$ cat config.mk
export PLATFORM = asap7
export DESIGN_NAME = frequency_generator_flat
export DESIGN_NICKNAME = d
export VERILOG_FILES = /design/src/rtl/freq_gen_pkg.sv /design/src/rtl/frequency_generator_if.sv /design/src/rtl/serial_divider.sv /design/src/rtl/frequency_generator.sv /design/src/flat_wrapper.sv
export SDC_FILE = /design/constraint.sdc
export NUM_CORES = 1
export LEC_CHECK = 0
export BUFFER_PORTS_ARGS = -buffer_cell BUFx4_ASAP7_75t_R
export CORE_ASPECT_RATIO = 1.5
export CORE_MARGIN = 2.5
export CORE_UTILIZATION = 34
export CORNER = TC
export CTS_CLUSTER_DIAMETER = 20
export DETAILED_ROUTE_END_ITERATION = 16
export GPL_ROUTABILITY_DRIVEN = 0
export HOLD_SLACK_MARGIN = 8.0
export PLACE_DENSITY_LB_ADDON = 0.05
export SLEW_MARGIN = 20
export SYNTH_ARGS = -nofsm -noshare
export SYNTH_HDL_FRONTEND = slang
export SYNTH_HIERARCHICAL = 1
export SYNTH_MINIMUM_KEEP_SIZE = 0
export SYNTH_SLANG_ARGS = --single-unit
$ cat constraint.sdc
# times in ps, capacitances in fF
create_clock -name Clk -period 881 [get_ports Clk]
set_input_delay 44.05 -clock Clk [delete_from_list [all_inputs] [get_ports Clk]]
set_output_delay 44.05 -clock Clk [all_outputs]
set_load 2 [all_outputs]
$ cat src/rtl/freq_gen_pkg.sv
`default_nettype none
// ============================================================================
// freq_gen_pkg: shared constants, FSM encoding and BCD helper.   Rev 1.0
// ============================================================================
package freq_gen_pkg;

  localparam int CLK_HZ_DEFAULT = 100_000_000;
  localparam int DIV_W_DEFAULT  = 26;
  localparam int BCD_DIGITS     = 4;
  localparam int BCD_W          = BCD_DIGITS * 4;
  localparam int BIN_W          = 14;

  typedef enum logic [1:0] {
    ST_IDLE    = 2'd0,
    ST_CONVERT = 2'd1,
    ST_DIVIDE  = 2'd2,
    ST_COMMIT  = 2'd3
  } state_t;

  function automatic logic bcd_valid(input logic [BCD_W-1:0] value);
    logic ok;
    ok = 1'b1;
    for (int i = 0; i < BCD_DIGITS; i++) begin
      if (value[i*4 +: 4] > 4'd9) ok = 1'b0;
    end
    return ok;
  endfunction

endpackage
`default_nettype wire

$ cat src/rtl/frequency_generator_if.sv
`default_nettype none
// ============================================================================
// frequency_generator_if: setting/load/status/wave bundle.   Rev 1.0
// ============================================================================
interface frequency_generator_if;
  import freq_gen_pkg::*;

  logic [BCD_W-1:0] Frequency;
  logic             Load;
  logic             Busy;
  logic             Error;
  logic [BIN_W-1:0] Active_Freq;
  logic             Fxout;

  modport master (
    output Frequency,
    output Load,
    input  Busy,
    input  Error,
    input  Active_Freq,
    input  Fxout
  );

  modport slave (
    input  Frequency,
    input  Load,
    output Busy,
    output Error,
    output Active_Freq,
    output Fxout
  );

endinterface
`default_nettype wire

$ cat src/rtl/serial_divider.sv
`default_nettype none
// ============================================================================
// serial_divider: restoring divider, one quotient bit per cycle.   Rev 1.0
// ============================================================================
module serial_divider #(
  parameter int DIV_W = 26,
  parameter int DVS_W = 14
) (
  input  logic             Clk,
  input  logic             Rst,
  input  logic             start,
  input  logic [DIV_W-1:0] dividend,
  input  logic [DVS_W-1:0] divisor,
  output logic [DIV_W-1:0] quotient,
  output logic             done
);

  localparam int c_CNT_W = $clog2(DIV_W + 1);

  logic [DIV_W-1:0]   r_acc;
  logic [DVS_W-1:0]   r_rem;
  logic [DVS_W-1:0]   r_dvs;
  logic [c_CNT_W-1:0] r_cnt;
  logic               r_run;

  logic [DVS_W:0]     w_trial;
  logic [DVS_W-1:0]   w_diff;
  logic               w_ge;

  // Dividend bits shift out of r_acc while quotient bits shift in behind them.
  assign w_trial = {r_rem, r_acc[DIV_W-1]};
  assign w_ge    = (w_trial >= {1'b0, r_dvs});
  assign w_diff  = w_trial[DVS_W-1:0] - r_dvs;

  always_ff @(posedge Clk or posedge Rst) begin
    if (Rst) begin
      r_acc <= '0;
      r_rem <= '0;
      r_dvs <= '0;
      r_cnt <= '0;
      r_run <= 1'b0;
    end else if (start) begin
      r_acc <= dividend;
      r_rem <= '0;
      r_dvs <= divisor;
      r_cnt <= c_CNT_W'(DIV_W);
      r_run <= 1'b1;
    end else if (r_run) begin
      r_rem <= w_ge ? w_diff : w_trial[DVS_W-1:0];
      r_acc <= {r_acc[DIV_W-2:0], w_ge};
      r_cnt <= r_cnt - c_CNT_W'(1);
      if (r_cnt == c_CNT_W'(1)) r_run <= 1'b0;
    end
  end

  // Flags the final iteration so the quotient is settled on the following cycle.
  assign done     = r_run && (r_cnt == c_CNT_W'(1));
  assign quotient = r_acc;

endmodule
`default_nettype wire

$ cat src/rtl/frequency_generator.sv
`default_nettype none
// ============================================================================
// frequency_generator: BCD-programmed square-wave source, glitch-free retune. Rev 1.0
// ============================================================================
module frequency_generator
  import freq_gen_pkg::*;
#(
  parameter int CLK_HZ = CLK_HZ_DEFAULT,
  parameter int DIV_W  = DIV_W_DEFAULT
) (
  input  logic                  Clk,
  input  logic                  Rst,
  frequency_generator_if.slave  bus
);

  localparam logic [DIV_W-1:0] c_half_clk = DIV_W'(CLK_HZ / 2);
  localparam logic [1:0]       c_last_dig = 2'(BCD_DIGITS - 1);

  state_t           r_state;
  state_t           w_next;
  logic             r_busy;
  logic             r_err;
  logic [BCD_W-1:0] r_digits;
  logic [1:0]       r_dcnt;
  logic [BIN_W-1:0] r_bin;
  logic [BIN_W-1:0] r_active;

  logic [DIV_W-1:0] r_half;
  logic [DIV_W-1:0] r_pend;
  logic             r_pend_v;
  logic [DIV_W-1:0] r_cnt;
  logic             r_fx;

  logic             w_accept;
  logic             w_reject;
  logic             w_start;
  logic             w_commit;
  logic             w_div_done;
  logic [DIV_W-1:0] w_quot;
  logic [3:0]       w_digit;
  logic [BIN_W-1:0] w_bin_next;

  assign w_digit    = r_digits[BCD_W-1 -: 4];
  assign w_bin_next = (r_bin << 3) + (r_bin << 1) + BIN_W'(w_digit);

  serial_divider #(
    .DIV_W (DIV_W),
    .DVS_W (BIN_W)
  ) u_div (
    .Clk      (Clk),
    .Rst      (Rst),
    .start    (w_start),
    .dividend (c_half_clk),
    .divisor  (w_bin_next),
    .quotient (w_quot),
    .done     (w_div_done)
  );

  always_ff @(posedge Clk or posedge Rst) begin
    if (Rst) r_state <= ST_IDLE;
    else     r_state <= w_next;
  end

  always_comb begin
    w_next   = r_state;
    w_accept = 1'b0;
    w_reject = 1'b0;
    w_start  = 1'b0;
    w_commit = 1'b0;
    case (r_state)
      ST_IDLE: begin
        if (bus.Load) begin
          if (bcd_valid(bus.Frequency)) begin
            w_accept = 1'b1;
            w_next   = ST_CONVERT;
          end else begin
            w_reject = 1'b1;
          end
        end
      end
      ST_CONVERT: begin
        if (r_dcnt == c_last_dig) begin
          if (w_bin_next == '0) begin
            w_next = ST_COMMIT;
          end else begin
            w_start = 1'b1;
            w_next  = ST_DIVIDE;
          end
        end
      end
      ST_DIVIDE: begin
        if (w_div_done) w_next = ST_COMMIT;
      end
      ST_COMMIT: begin
        w_commit = 1'b1;
        w_next   = ST_IDLE;
      end
      default: w_next = ST_IDLE;
    endcase
  end

  // Setting capture, MSD-first BCD accumulate and status flags.
  always_ff @(posedge Clk or posedge Rst) begin
    if (Rst) begin
      r_busy   <= 1'b0;
      r_err    <= 1'b0;
      r_digits <= '0;
      r_dcnt   <= '0;
      r_bin    <= '0;
      r_active <= '0;
    end else begin
      if (w_accept) begin
        r_busy   <= 1'b1;
        r_err    <= 1'b0;
        r_digits <= bus.Frequency;
        r_dcnt   <= '0;
        r_bin    <= '0;
      end
      if (w_reject) r_err <= 1'b1;
      if (r_state == ST_CONVERT) begin
        r_bin    <= w_bin_next;
        r_digits <= {r_digits[BCD_W-5:0], 4'h0};
        r_dcnt   <= r_dcnt + 2'd1;
      end
      if (w_commit) begin
        r_busy   <= 1'b0;
        r_active <= r_bin;
      end
    end
  end

  // Wave engine: a new half-period is only adopted at a toggle boundary,
  // except when starting from stopped, where there is no edge to protect.
  always_ff @(posedge Clk or posedge Rst) begin
    if (Rst) begin
      r_half   <= '0;
      r_pend   <= '0;
      r_pend_v <= 1'b0;
      r_cnt    <= '0;
      r_fx     <= 1'b0;
    end else begin
      if (r_half != '0) begin
        if (r_cnt == r_half - DIV_W'(1)) begin
          r_cnt <= '0;
          r_fx  <= ~r_fx;
          if (r_pend_v) begin
            r_half   <= r_pend;
            r_pend_v <= 1'b0;
          end
        end else begin
          r_cnt <= r_cnt + DIV_W'(1);
        end
      end
      if (w_commit) begin
        if (r_bin == '0) begin
          r_half   <= '0;
          r_cnt    <= '0;
          r_fx     <= 1'b0;
          r_pend_v <= 1'b0;
        end else if (r_half == '0) begin
          r_half <= w_quot;
          r_cnt  <= '0;
        end else begin
          r_pend   <= w_quot;
          r_pend_v <= 1'b1;
        end
      end
    end
  end

  assign bus.Busy        = r_busy;
  assign bus.Error       = r_err;
  assign bus.Active_Freq = r_active;
  assign bus.Fxout       = r_fx;

endmodule
`default_nettype wire
$ cat src/flat_wrapper.sv
// flat-port wrapper written by rule: the top's interface ports become plain ports
module frequency_generator_flat import freq_gen_pkg::*;
#(
  parameter int CLK_HZ = CLK_HZ_DEFAULT,
  parameter int DIV_W  = DIV_W_DEFAULT
)
  (Clk, Rst, bus_Frequency, bus_Load, bus_Busy, bus_Error, bus_Active_Freq, bus_Fxout);
  frequency_generator_if bus_i ();
  input  logic Clk;
  input  logic Rst;
  input wire logic [$bits(bus_i.Frequency)-1:0] bus_Frequency;
  input wire logic [$bits(bus_i.Load)-1:0] bus_Load;
  output wire logic [$bits(bus_i.Busy)-1:0] bus_Busy;
  output wire logic [$bits(bus_i.Error)-1:0] bus_Error;
  output wire logic [$bits(bus_i.Active_Freq)-1:0] bus_Active_Freq;
  output wire logic [$bits(bus_i.Fxout)-1:0] bus_Fxout;
  assign bus_i.Frequency = bus_Frequency;
  assign bus_i.Load = bus_Load;
  assign bus_Busy = bus_i.Busy;
  assign bus_Error = bus_i.Error;
  assign bus_Active_Freq = bus_i.Active_Freq;
  assign bus_Fxout = bus_i.Fxout;
  frequency_generator #(.CLK_HZ(CLK_HZ), .DIV_W(DIV_W)) u_core (.Clk(Clk), .Rst(Rst), .bus(bus_i));
endmodule
==> summary by stage, run 1 <==
GRT
The pin count of the biggest net entering global routing is 85. Summed over all layers, the global routing overflow is 0. The via count of the first global-routing pass was 10670. The first-pass GRT wire length is 5999 um.

Global routing used 6.058% of the available tracks.

Synthesis
The average instance area after synthesis is 0.1436 um^2. The dominant synthesized flop cell is DFFASRHQNx1_ASAP7_75t_R. The number of flip-flops and latches in the synthesized netlist is 190. The summed instance area of the synthesized netlist is 175.4 um^2.

The share of the Yosys chip area taken by registers is 41.05%. Synthesis produced 1222 cells. The unique cell type count in the Yosys netlist is 48. Of all flip-flops after synthesis, the portion carrying an async set or reset was 100.0%.

For this run, the number of Yosys warnings is 34.

Routing
The detail route stage leaves a number of antenna-violating nets equal to 0. The routed length on M3 is 2207 um. For this block, wires on M2 add up to 1435 um.

The average vias per placed instance is 6.989. The first-pass iteration count of the detailed router is 4. For this run, design rule violations remaining after detail routing come to 0. The final layout contains routed wiring with a total length of 3868 um. The total M4 wirelength after detailed routing is 162 um.

The mean routed wirelength per cell is 2.326 um. The total vias in the final route is 11620. The number of DRC markers after the initial detailed-route iteration is 307.

Power and ir drop
For this design the static power due to leakage is 141.8 nW. The power density normalized to cell area is 8302 mW/mm^2. The proportion of power drawn by combinational gates is 54.3%. VDD sags by at most 2307 uV. The share of total power dissipated in sequential elements is 29.7%. The cell-internal power is 0.9918 mW.

The switching power is 0.6576 mW. Per report_power, the clock group accounts for 16.0% of the total. In this run switching power makes up 39.87% of total power. The final total power is 1.650 mW.

Cells and area
The number of non-filler instances in the completed layout is 1663. The final layout contains 1469 nets. The library cells used most frequently in the layout, excluding fill and tap cells, are 202 x TIEHIx1_ASAP7_75t_R, 190 x DFFASRHQNx1_ASAP7_75t_R, 127 x NAND2x1_ASAP7_75t_R. The number of inserted diodes is 0. Cells fill 39.07% of the core in the end. The commonest non-fill, non-tap cell in the layout is TIEHIx1_ASAP7_75t_R. The layout filler cell count is 2575. Cells with a size suffix above 1 make up 32.42% of the layout. From synthesis to final layout, the design area changed by 13.26%.

Timing
The fmax is 1257 MHz. The worst hold-check slack is 12.66 ps. Subtracting the final worst setup slack from the clock period gives 795.8 ps.

The max-slew violation count was 0. The hold violation total from the final report came to 0. Setup repair after global routing left no endpoint under its margin.

The measured slew at the worst slew-check pin is 227.6 ps. The final clock period utilization by the worst path is 90.33%. The number of setup violations in the final report is 0. The final setup skew is 7.816 ps. The setup total negative slack is 0 ps. The headroom to the max-slew limit is 28.88%.

Clock network
The clock root buffer is BUFx8_ASAP7_75t_R. TritonCTS built the clock tree. After clock tree synthesis, the clock-pin slew on the worst setup and hold paths is 17 ps.

The number of CTS-inserted buffers is 17. The H-tree was split into 4 levels. The clock reaches the later pin of the worst-skew pair after 83 ps. The deepest clock path buffer count is 2.

The number of clock sinks seen by CTS is 190. The post-cts repair resize count is 0.

Worst setup path
The worst register-to-register path has a setup slack of 85 ps. For the worst flop-to-flop path, the logic depth is 17. The critical setup path kind is reg -> reg. The worst-path maximum fanout is 32. The worst setup path is captured at a register. STA classifies the critical path startpoint as a register. The required time of the critical path is 938 ps. The end of the critical path is u_core/u_div/r_rem[1]$_DFFE_PP0P_.

The worst register-to-register path begins at u_core/r_bin[0]$_DFFE_PP0P_. The worst register-to-register path ends at u_core/u_div/r_rem[1]$_DFFE_PP0P_. The worst path arrival time is 852 ps. The most critical setup path has its startpoint at u_core/r_bin[0]$_DFFE_PP0P_.

Min path
The number of cells traversed by the worst hold path is 4. The type of the worst min-delay path is in -> reg.

Die
In this run the count of I/O pins placed on the die edge is 36. The floorplan step set the die width to 23.55 um. The floorplan die area is 772.8 um^2. For this configuration, the core starts out at a cell density of 34.49%. The total core area is 508.6 um^2. The initialized floorplan defines 102 standard-cell rows.

The vertical die dimension is 32.82 um.

Run status
The flow ran to the end, and the final reports show no timing, DRC or antenna violations.

Placement
The half-perimeter wire length of the detailed placement result is 2739 um. The quantity of I/O buffers inserted on ports is 35. Including well taps, the total number of placed cells is 1613.

Job
Max-cap violations in this run came to 0.
[state kept, by name, summed over array words and instances (netlist names)]
signal	cells
u_core/u_div/r_dvs	14
u_core/r_cnt	26
u_core/r_digits	16
u_core/bus.Active_Freq	14
u_core/u_div/r_cnt	5
u_core/r_dcnt	2
u_core/u_div/quotient	26
u_core/r_state	2
u_core/r_half	26
u_core/bus.Error	1
u_core/u_div/r_rem	14
u_core/bus.Busy	1
u_core/u_div/r_run	1
u_core/r_pend_v	1
u_core/bus.Fxout	1
u_core/r_pend	26
u_core/r_bin	14
[Yosys cell counts (2+ instances only)]
cell                     instances  share of area, %
AO22x1_ASAP7_75t_R               6              0.45
OA21x2_ASAP7_75t_R              80               4.7
XNOR2x1_ASAP7_75t_R              2              0.20
OAI22x1_ASAP7_75t_R              4              0.33
XOR2x2_ASAP7_75t_R              27               2.5
AO221x1_ASAP7_75t_R              5              0.42
AO21x2_ASAP7_75t_R               5              0.29
AO31x2_ASAP7_75t_R               2              0.27
XNOR2x2_ASAP7_75t_R             76               6.9
AOI211x1_ASAP7_75t_R            27               2.7
BUFx6f_ASAP7_75t_R               3              0.25
NAND3x1_ASAP7_75t_R              4              0.37
BUFx2_ASAP7_75t_R               66               2.7
NOR3x1_ASAP7_75t_R               2              0.18
AO221x2_ASAP7_75t_R              5              0.46
OR4x1_ASAP7_75t_R               14              0.81
MAJx2_ASAP7_75t_R                7              0.52
NOR2x1_ASAP7_75t_R              32               1.6
NAND2x1_ASAP7_75t_R            127               6.3
OA31x2_ASAP7_75t_R               2              0.25
AND3x1_ASAP7_75t_R              42               2.1
AOI21x1_ASAP7_75t_R             13              0.86
INVx1_ASAP7_75t_R              106               2.6
OR3x2_ASAP7_75t_R                2              0.12
AND4x1_ASAP7_75t_R              28               1.6
FAx1_ASAP7_75t_R                 4              0.47
AND2x2_ASAP7_75t_R              93               4.6
AO32x1_ASAP7_75t_R              18               1.2
AND5x1_ASAP7_75t_R               6              0.40
OAI21x1_ASAP7_75t_R             19               1.3
TIEHIx1_ASAP7_75t_R              2             0.050
OA211x2_ASAP7_75t_R             51               3.4
AO21x1_ASAP7_75t_R              87               4.3
OR5x1_ASAP7_75t_R                7              0.47
OR3x1_ASAP7_75t_R               28               1.4
OR2x2_ASAP7_75t_R               19              0.95
DFFASRHQNx1_ASAP7_75t_R        190                41
[kinds of logic (layout without fill, tap and decap cells)]
logic type | count (synthesis) | count (layout) | synth area share [%]
DFF | 190 | 190 | 41.05
xor gates and xnor gates | 105 | 105 | 9.615
and+or+nand+nor | 405 | 405 | 21.14
AOI/OAI and AO/OA | 328 | 328 | 21.23
other | 3 | 216 | 0.07479
adders and majority gates | 11 | 11 | 0.9889
buffers and inverters | 180 | 204 | 5.892
[worst min-delay path by stage]
stage,from,endpoint,slack [ps]
5_1_grt,bus_Frequency[15],u_core/r_digits[15]$_DFFE_PP0P_,10
3_5_place_dp,u_core/r_digits[12]$_DFFE_PP0P_,u_core/r_bin[0]$_DFFE_PP0P_,56
3_3_place_gp,u_core/r_digits[12]$_DFFE_PP0P_,u_core/r_bin[0]$_DFFE_PP0P_,55
4_1_cts,bus_Frequency[14],u_core/r_digits[14]$_DFFE_PP0P_,8
6_report,bus_Frequency[11],u_core/r_digits[11]$_DFFE_PP0P_,13
2_1_floorplan,bus_Frequency[0],u_core/r_digits[0]$_DFFE_PP0P_,52
[routing by layer]
metal / vias to the layer above / share of wire [%] / track usage, %
M2: 6837 / 37 / 12.07
M1: 4410 / - / -
M3: 329 / 57 / 14.30
M6: 0 / 0 / 0
M7: - / 0 / 0
M4: 46 / 4.2 / 1.317
M5: 0 / 1.6 / 1.285
[worst max-delay path, cell delays in order (launching register included)]
cell	delay [ps]
DFFASRHQNx1_ASAP7_75t_R	86
FAx1_ASAP7_75t_R	123
NAND2x1_ASAP7_75t_R	38
FAx1_ASAP7_75t_R	37
AO22x1_ASAP7_75t_R	36
AO22x1_ASAP7_75t_R	40
AOI22x1_ASAP7_75t_R	29
AND5x1_ASAP7_75t_R	45
OR3x1_ASAP7_75t_R	25
OA211x2_ASAP7_75t_R	29
OA21x2_ASAP7_75t_R	22
XNOR2x2_ASAP7_75t_R	39
OR3x1_ASAP7_75t_R	30
OA21x2_ASAP7_75t_R	31
INVx2_ASAP7_75t_R	46
BUFx3_ASAP7_75t_R	66
NAND2x1_ASAP7_75t_R	20
OAI22x1_ASAP7_75t_R	17
[repair_timing]
action	in CTS	in global routing
setup buffers	0	0
hold buffers	18	0
hold endpoints to repair	57	0
[cell type report]
type                       count  area [um^2]  area share, %
multi-input combinational    849        92.95          46.78
sequential                   190        72.03          36.25
tie                          216        9.448          4.755
timing repair buffer          64        6.022          3.030
tap                          204        5.949          2.994
clock buffer                  18        5.511          2.773
inverter                     108        4.855          2.443
clock inverter                14        1.954         0.9832
[power groups by stage]
| stage | sequential, mW | combinational (mW) | clock, mW |
|---|---|---|---|
| after CTS | 0.491 | 0.905 | 0.271 |
| after global routing | 0.499 | 0.942 | 0.278 |
| after detailed placement | 0.496 | 0.899 | 0 |
| after global placement | 0.497 | 0.900 | 0 |
| final | 0.490 | 0.895 | 0.265 |
| after floorplan | 0.450 | 0.823 | 0 |
[metrics by stage]
step                      area, um^2  setup slack (ps)
final                          198.7             85.20
after global routing           198.7             46.36
after CTS                      198.7             82.94
after detailed placement       189.9             87.02
after global placement         189.6             92.47
after floorplan                184.8             180.0
(Power assumes the default switching activity.)
==> run 2, diff against run 1 <==
- CORE_UTILIZATION: 34 -> 45
==> run 2 against run 1 <==
Final cell count is 2.0% lower. Non-clock buffer count is 5 lower. Clock power is 2% lower. Fmax is 2.0% lower. Critical path depth is 1 lower. Wire length is 10% lower. Final area is 0.74% lower. Combinational power is 0.6% lower. Power is 0.62% lower. Flip-flop and latch count stayed put. Sequential power hardly changed. Hold slack worse by 2.7 ps.
==> summary by stage, run 2 (synthesized netlist as in run 1, its figures left out) <==
Die
The initial utilization of the core area, before any placement, comes to 46.04%. The total core area is 381.1 um^2. The vertical die dimension is 29.18 um. The I/O pin total is 36. The floorplan has 88 rows.

The die is 21.12 um wide. The floorplan die area is 616.4 um^2.

Placement
The quantity of I/O buffers inserted on ports is 35. Summed over all nets, the half-perimeter wirelength after detailed placement is 2507 um.

Clock network
Clock-pin slew was measured on the worst setup and hold paths at 14 ps. Once the clock tree was built, the resizer swapped 0 gates to a different size. The insertion delay to the later sink of the worst-skew pair is 81 ps.

Clock tree synthesis inserted a total of 17 buffers. TritonCTS built the clock tree. The clock net in this run drives a total of 190 sinks.

The deepest clock path buffer count is 2. The number of H-tree levels is 4. The clock root buffer is BUFx8_ASAP7_75t_R.

Routing
For this block, the initial DRC count from the detailed router was 271. The average vias per placed instance is 6.978. The first detailed-routing pass took 4 iterations.

The detail route stage leaves a number of antenna-violating nets equal to 0. The residual DRC count is 0. The routed length on M3 is 2028 um. Summed over all layers, the routed wires come to 3480 um.

Summing over every cut layer, the via total after detailed routing is 11370. The detailed router put a total of 1242 um of wire on M2. The mean routed wirelength per cell is 2.136 um. The detailed router used layers up to and including M7. Wire segments on M4 add up to 158 um in the final route.

Worst setup path
STA classifies the critical path startpoint as a register. Traced cell by cell, the critical path runs through FAx1, NAND2x1, FAx1, AO22x1, AO22x1, AOI22x1, AND5x1, OR3x1, OA211x2, OA21x2, XNOR2x2, OR3x1, OA21x2, INVx2, BUFx3, OA21x2. The cell that appears most often on the critical path is OA21x2_ASAP7_75t_R.

The worst setup slack for register-to-register paths is 69 ps. The cell with the largest stage delay on the worst path is FAx1_ASAP7_75t_R. The worst-path maximum fanout is 33.

The critical path buffer and inverter count is 2. For the worst setup path, the data arrival time is 871 ps. For this run, the slowest stage of the critical path takes 124 ps.

The top cell family by delay on the critical path is compound AO/OA/AOI/OAI gates. The required time of the critical path is 940 ps. The nature of the critical path endpoint is a register. By startpoint and endpoint, the worst setup path is classified as reg -> reg.

Cells and area
From synthesis to final layout, the design area changed by 12.42%. After the last flow step, the layout net total stands at 1464. The post-route netlist has 32.14% of its cells at a drive strength greater than 1.

Leaving out fill and tap cells, the most frequent cell in the layout is TIEHIx1_ASAP7_75t_R. The number of inserted diodes is 0. The utilization after layout is 51.76%. In the layout the commonest cells are 202 x TIEHIx1_ASAP7_75t_R, 190 x DFFASRHQNx1_ASAP7_75t_R, 127 x NAND2x1_ASAP7_75t_R.

Timing
The max-slew violation count came to 0. The fmax is 1232 MHz. For the pin with the worst max-slew slack, the measured transition is 223.4 ps.

Setup repair after global routing left no endpoint under its margin. The final clock period utilization by the worst path is 92.16%. The hold violation total from the final report is 0. The number of setup violations in the final report is 0. The headroom to the max-slew limit is 30.19%. The clock arrives with 6.864 ps of skew.

The setup total negative slack is 0 ps. After layout, the minimum clock period comes to 812.0 ps.

Power and ir drop
Internal power comes to 1.003 mW. Registers are responsible for 29.7% of the overall power. The portion of total power attributed to the clock network is 15.9%. The leakage power of the design is 141.3 nW. Net switching is 38.78% of the power. Power spread over the standard cell area amounts to 8311 mW/mm^2.

Summed over all nets, the switching power comes to 0.6357 mW. The final total power is 1.639 mW. Combinational logic burns 54.3% of the power. Across the VDD grid, the largest voltage drop is 2909 uV.

GRT
The aggregate global-route resource usage is 6.772%. Entering global routing, the biggest net connects 74 pins. For this run the aggregate overflow at the end of global routing stands at 0. The first-pass GRT wire length is 5514 um. The via count of the first global-routing pass is 10600.

Run status
The run finished with clean final reports.

Job
The count of maximum capacitance violations is 0.

Min path
The type of the worst min-delay path is in -> async.
==> run 2: cell count changes in the layout (fill, tap and decap cells not counted) <==
cell                      change
INVx3_ASAP7_75t_R             +1
BUFx3_ASAP7_75t_R             +2
CKINVDCx6p67_ASAP7_75t_R      -1
BUFx2_ASAP7_75t_R             -6
INVx6_ASAP7_75t_R             -2
INVx8_ASAP7_75t_R             -2
BUFx8_ASAP7_75t_R             +2
BUFx6f_ASAP7_75t_R            -1
BUFx10_ASAP7_75t_R            +1
==> run 2: worst paths after layout <==
| check | start | cells past startpoint | endpoint |
|---|---|---|---|
| hold / removal | Rst | 3 | u_core/r_pend[3]$_DFFE_PP0P_ |
| hold reg to reg | u_core/r_digits[5]$_DFFE_PP0P_ | 1 | u_core/r_digits[9]$_DFFE_PP0P_ |
| min in group Clk | bus_Load | 3 | u_core/bus.Error$_DFFE_PP0P_ |
| setup / recovery | u_core/r_bin[0]$_DFFE_PP0P_ | 16 | u_core/u_div/r_dvs[1]$_DFFE_PP0P_ |
| max in group asynchronous | Rst | 4 | u_core/r_digits[7]$_DFFE_PP0P_ |
| setup reg to reg | u_core/r_bin[0]$_DFFE_PP0P_ | 16 | u_core/u_div/r_dvs[1]$_DFFE_PP0P_ |
==> run 2: cell type report <==
class                      instances  area, um^2
tie                              216       9.448
sequential                       190       72.03
multi-input combinational        849       92.95
inverter                         108       4.855
clock inverter                    10       1.152
fill                            2039       183.8
tap                              176       5.132
timing repair buffer              59       5.613
clock buffer                      21       6.065
==> run 2: worst min-delay path: stages <==
cell               delay (ps)
BUFx2_ASAP7_75t_R          15
BUFx4_ASAP7_75t_R          27
INVx4_ASAP7_75t_R          45
==> run 2: metrics by stage <==
step | setup slack [ps] | cell area, um^2 | instances | hold slack (ps)
global route | 32.54 | 197.2 | 1629 | 8.648
global placement | 86.53 | 188.9 | 1584 | 56.71
finish | 69.03 | 197.2 | 1629 | 9.919
floorplan | 180.0 | 184.8 | 1435 | 51.95
CTS | 67.25 | 196.9 | 1627 | 8.777
detailed placement | 74.49 | 188.9 | 1584 | 57.54
==> run 2: layer usage <==
metal / global-route usage (%) / vias up
M1: - / 4398
M2: 12.99 / 6623
M3: 16.41 / 294
M4: 1.600 / 48
M5: 1.277 / 2
M6: 0 / 2
M7: 0 / -
==> run 2: power by group through the flow <==
stage / Clock, mW / Combinational [mW] / Sequential [mW]
floorplan: 0 / 0.823 / 0.450
global placement: 0 / 0.890 / 0.493
detailed placement: 0 / 0.892 / 0.493
CTS: 0.265 / 0.897 / 0.489
global route: 0.273 / 0.935 / 0.496
finish: 0.261 / 0.890 / 0.488
==> run 2: repair_timing <==
| action | in CTS | in global routing |
|---|---|---|
| setup endpoints to repair | 0 | 0 |
| setup buffers | 0 | 0 |
| hold buffers | 12 | 0 |
| hold endpoints to repair | 15 | 0 |
==> run 3, diff against run 2 <==
- CORE_MARGIN: 2.5 -> 1.2
==> run 3 against run 2 <==
Clock skew increased by 0.73 ps. Sequential share of layout area shrank 0.057 points. Register-to-register slack worse by 20 ps. Non-clock buffer count increased by 1. Clock-buffer cell count increased by 5. Sequential power hardly changed. Critical path depth unchanged. Die area is 20% lower. Combinational power barely moved. Utilization decreased by 0.50 points. Fmax shrank 2.4%.
==> summary by stage, run 3 (synthesized netlist as in run 1, its figures left out) <==
Run status
The flow ran to the end, and the final reports show no timing, DRC or antenna violations.

Worst setup path
STA classifies the critical path endpoint as a register. The critical setup path kind is reg -> reg. At the worst endpoint, the required time is 940 ps. The terminus of the critical flop-to-flop path is u_core/u_div/r_dvs[3]$_DFFE_PP0P_. Of all nets on the critical path, the largest fanout is 33. The worst register-to-register path has a depth of 16.

At the worst endpoint, the arrival time is 891 ps. The startpoint of the lowest-slack register-to-register path is u_core/r_bin[2]$_DFFE_PP0P_. The worst setup slack for register-to-register paths is 49 ps. The critical path startpoint category is a register.

Timing
The final clock period utilization by the worst path is 94.42%. In this run the tightest slew margin relative to its limit is 34.08%. At the pin with the least slew margin, the transition time is 210.9 ps. Derived from the worst setup path, the maximum achievable clock frequency is 1202 MHz.

On the final layout, the worst hold slack is 13.37 ps. The setup total negative slack is 0 ps. Setup violations remaining at the end of the flow were counted as 0.

Subtracting the final worst setup slack from the clock period gives 831.8 ps. Across the routed clock network, the largest skew measured is 7.592 ps. The max-slew violation count is 0.

The hold violation total from the final report came to 0. Setup repair after global routing left no endpoint under its margin. The final setup slack of the worst path is 49.20 ps.

Die
The floorplan die area is 492.3 um^2. The horizontal die dimension is 18.52 um. For this configuration, the core starts out at a cell density of 45.52%.

The number of core rows is 89. The I/O pin total is 36. The core region is 385.4 um^2. The vertical die dimension is 26.58 um.

Placement
Once detailed placement completed, the half-perimeter wirelength came to 2489 um. The quantity of I/O buffers inserted on ports is 35. Before CTS, the worst setup slack after placement is 58.56 ps. Including well taps, the total number of placed cells is 1585. The area after detailed placement is 188.8 um^2.

Cells and area
The growth of design area from synthesis to finish is 12.60%. The layout filler cell count is 2093. The count of cells in the finished layout, fillers not included, comes to 1630.

The post-route standard cell area excluding fillers is 197.5 um^2. The repair_antennas step left the layout with diodes totalling 0. The library cell used most frequently in the layout, excluding fill and tap cells, is TIEHIx1_ASAP7_75t_R. In the layout the commonest cells are 202 x TIEHIx1_ASAP7_75t_R, 190 x DFFASRHQNx1_ASAP7_75t_R, 127 x NAND2x1_ASAP7_75t_R.

The net count of the finished layout is 1465. The share of layout cells above drive strength 1 is 32.09%.

Routing
The number of DRC markers after the initial detailed-route iteration is 291. The first detailed-routing pass ran for 3 iterations. The count of nets left with antenna violations once routing finished came out at 0. In the routed layout, each cell is associated on average with a via count of 6.964.

Wires add up to 3427 um. The residual DRC count is 0. After detailed routing, the average wire length per cell comes to 2.102 um. The total vias in the final route is 11350.

Clock network
The tree is rooted in a BUFx8_ASAP7_75t_R. CTS saw 190 sinks. The clock reaches the later pin of the worst-skew pair after 81 ps. The number of clock buffers added by TritonCTS is 17. The H-tree generated during clock tree synthesis spans 4 levels. The clock slew at the register clock pins of the worst setup and hold paths is 15 ps. The deepest clock path buffer count is 2. The CTS tree is built.

GRT
The first global-routing pass estimated 5495 um of wire. The leftover overflow at the end of global routing is 0. The via count of the first global-routing pass is 10680.

The aggregate global-route resource usage is 8.601%. Entering global routing, the biggest net connects 79 pins.

Power and ir drop
The leakage power of the design is 142.1 nW. For this design the ratio of total power to cell area is 8304 mW/mm^2. The worst vdd rail ir drop is 2402 uV.

Min path
The worst hold path belongs to the class in -> reg. In this run the most critical hold path is launched from bus_Frequency[3]. The number of cells traversed by the worst hold path is 3. For hold timing, the worst endpoint is u_core/r_digits[3]$_DFFE_PP0P_.

Job
The count of maximum capacitance violations is 0.
-- run 3: worst max path at each step --
stage / start / to / slack [ps] / cells after the start
after detailed placement: u_core/r_bin[2]$_DFFE_PP0P_ / u_core/u_div/r_dvs[2]$_DFFE_PP0P_ / 59 / 16
after floorplan: u_core/r_bin[0]$_DFFE_PP0P_ / u_core/u_div/r_dvs[5]$_DFFE_PP0P_ / 180 / 18
after global placement: u_core/r_bin[2]$_DFFE_PP0P_ / u_core/u_div/r_dvs[3]$_DFFE_PP0P_ / 72 / 16
final: u_core/r_bin[2]$_DFFE_PP0P_ / u_core/u_div/r_dvs[3]$_DFFE_PP0P_ / 49 / 16
after CTS: u_core/r_bin[2]$_DFFE_PP0P_ / u_core/u_div/r_dvs[2]$_DFFE_PP0P_ / 53 / 16
after global routing: u_core/r_bin[2]$_DFFE_PP0P_ / u_core/u_div/r_dvs[3]$_DFFE_PP0P_ / 23 / 16
-- run 3: layer usage --
| layer | routed length (um) | GRT usage (%) | vias up |
|---|---|---|---|
| M7 | 0 | 0 | - |
| M4 | 120 | 1.506 | 37 |
| M1 | - | - | 4399 |
| M5 | 45 | 1.626 | 0 |
| M3 | 2020 | 20.87 | 296 |
| M6 | 0 | 0 | 0 |
| M2 | 1240 | 17.13 | 6620 |
-- run 3: through the flow --
step	power, mW	utilization [%]
6_report	1.640	51.26
5_1_grt	1.704	51.26
4_1_cts	1.651	51.05
3_5_place_dp	1.385	49.00
3_3_place_gp	1.381	49.00
2_1_floorplan	1.273	-
-- run 3: area by class of cell --
type	instances	area, um^2	share of cell area [%]
multi-input cells	849	92.95	47.05
flip-flops and latches	190	72.03	36.46
tie cells	216	9.448	4.783
well taps	178	5.190	2.628
inverters	108	4.855	2.458
clock inverters	3	0.2479	0.1255
clock buffers	26	6.794	3.439
repair buffers	60	6.036	3.056
-- run 3: critical path, stage by stage, from the launching register on --
cell and delay, ps:
DFFASRHQNx1_ASAP7_75t_R 99, FAx1_ASAP7_75t_R 133, NAND2x1_ASAP7_75t_R 39, FAx1_ASAP7_75t_R 34
AO22x1_ASAP7_75t_R 36, AO22x1_ASAP7_75t_R 39, AOI22x1_ASAP7_75t_R 28, AND5x1_ASAP7_75t_R 45
OR3x1_ASAP7_75t_R 25, OA211x2_ASAP7_75t_R 29, OA21x2_ASAP7_75t_R 22, XNOR2x2_ASAP7_75t_R 40
OR3x1_ASAP7_75t_R 31, OA21x2_ASAP7_75t_R 38, INVx2_ASAP7_75t_R 56, BUFx3_ASAP7_75t_R 65
OA21x2_ASAP7_75t_R 37
-- run 3: power by group --
group,switching [mW],internal (mW)
clock network,0.102,0.162
registers,0.120,0.370
logic,0.405,0.482
total,0.627,1.01
-- run 3: repair_timing --
action / in CTS / in global routing
setup buffers: 0 / 0
hold endpoints to repair: 17 / 10
hold buffers: 12 / 1
resized for setup: 0 / 0
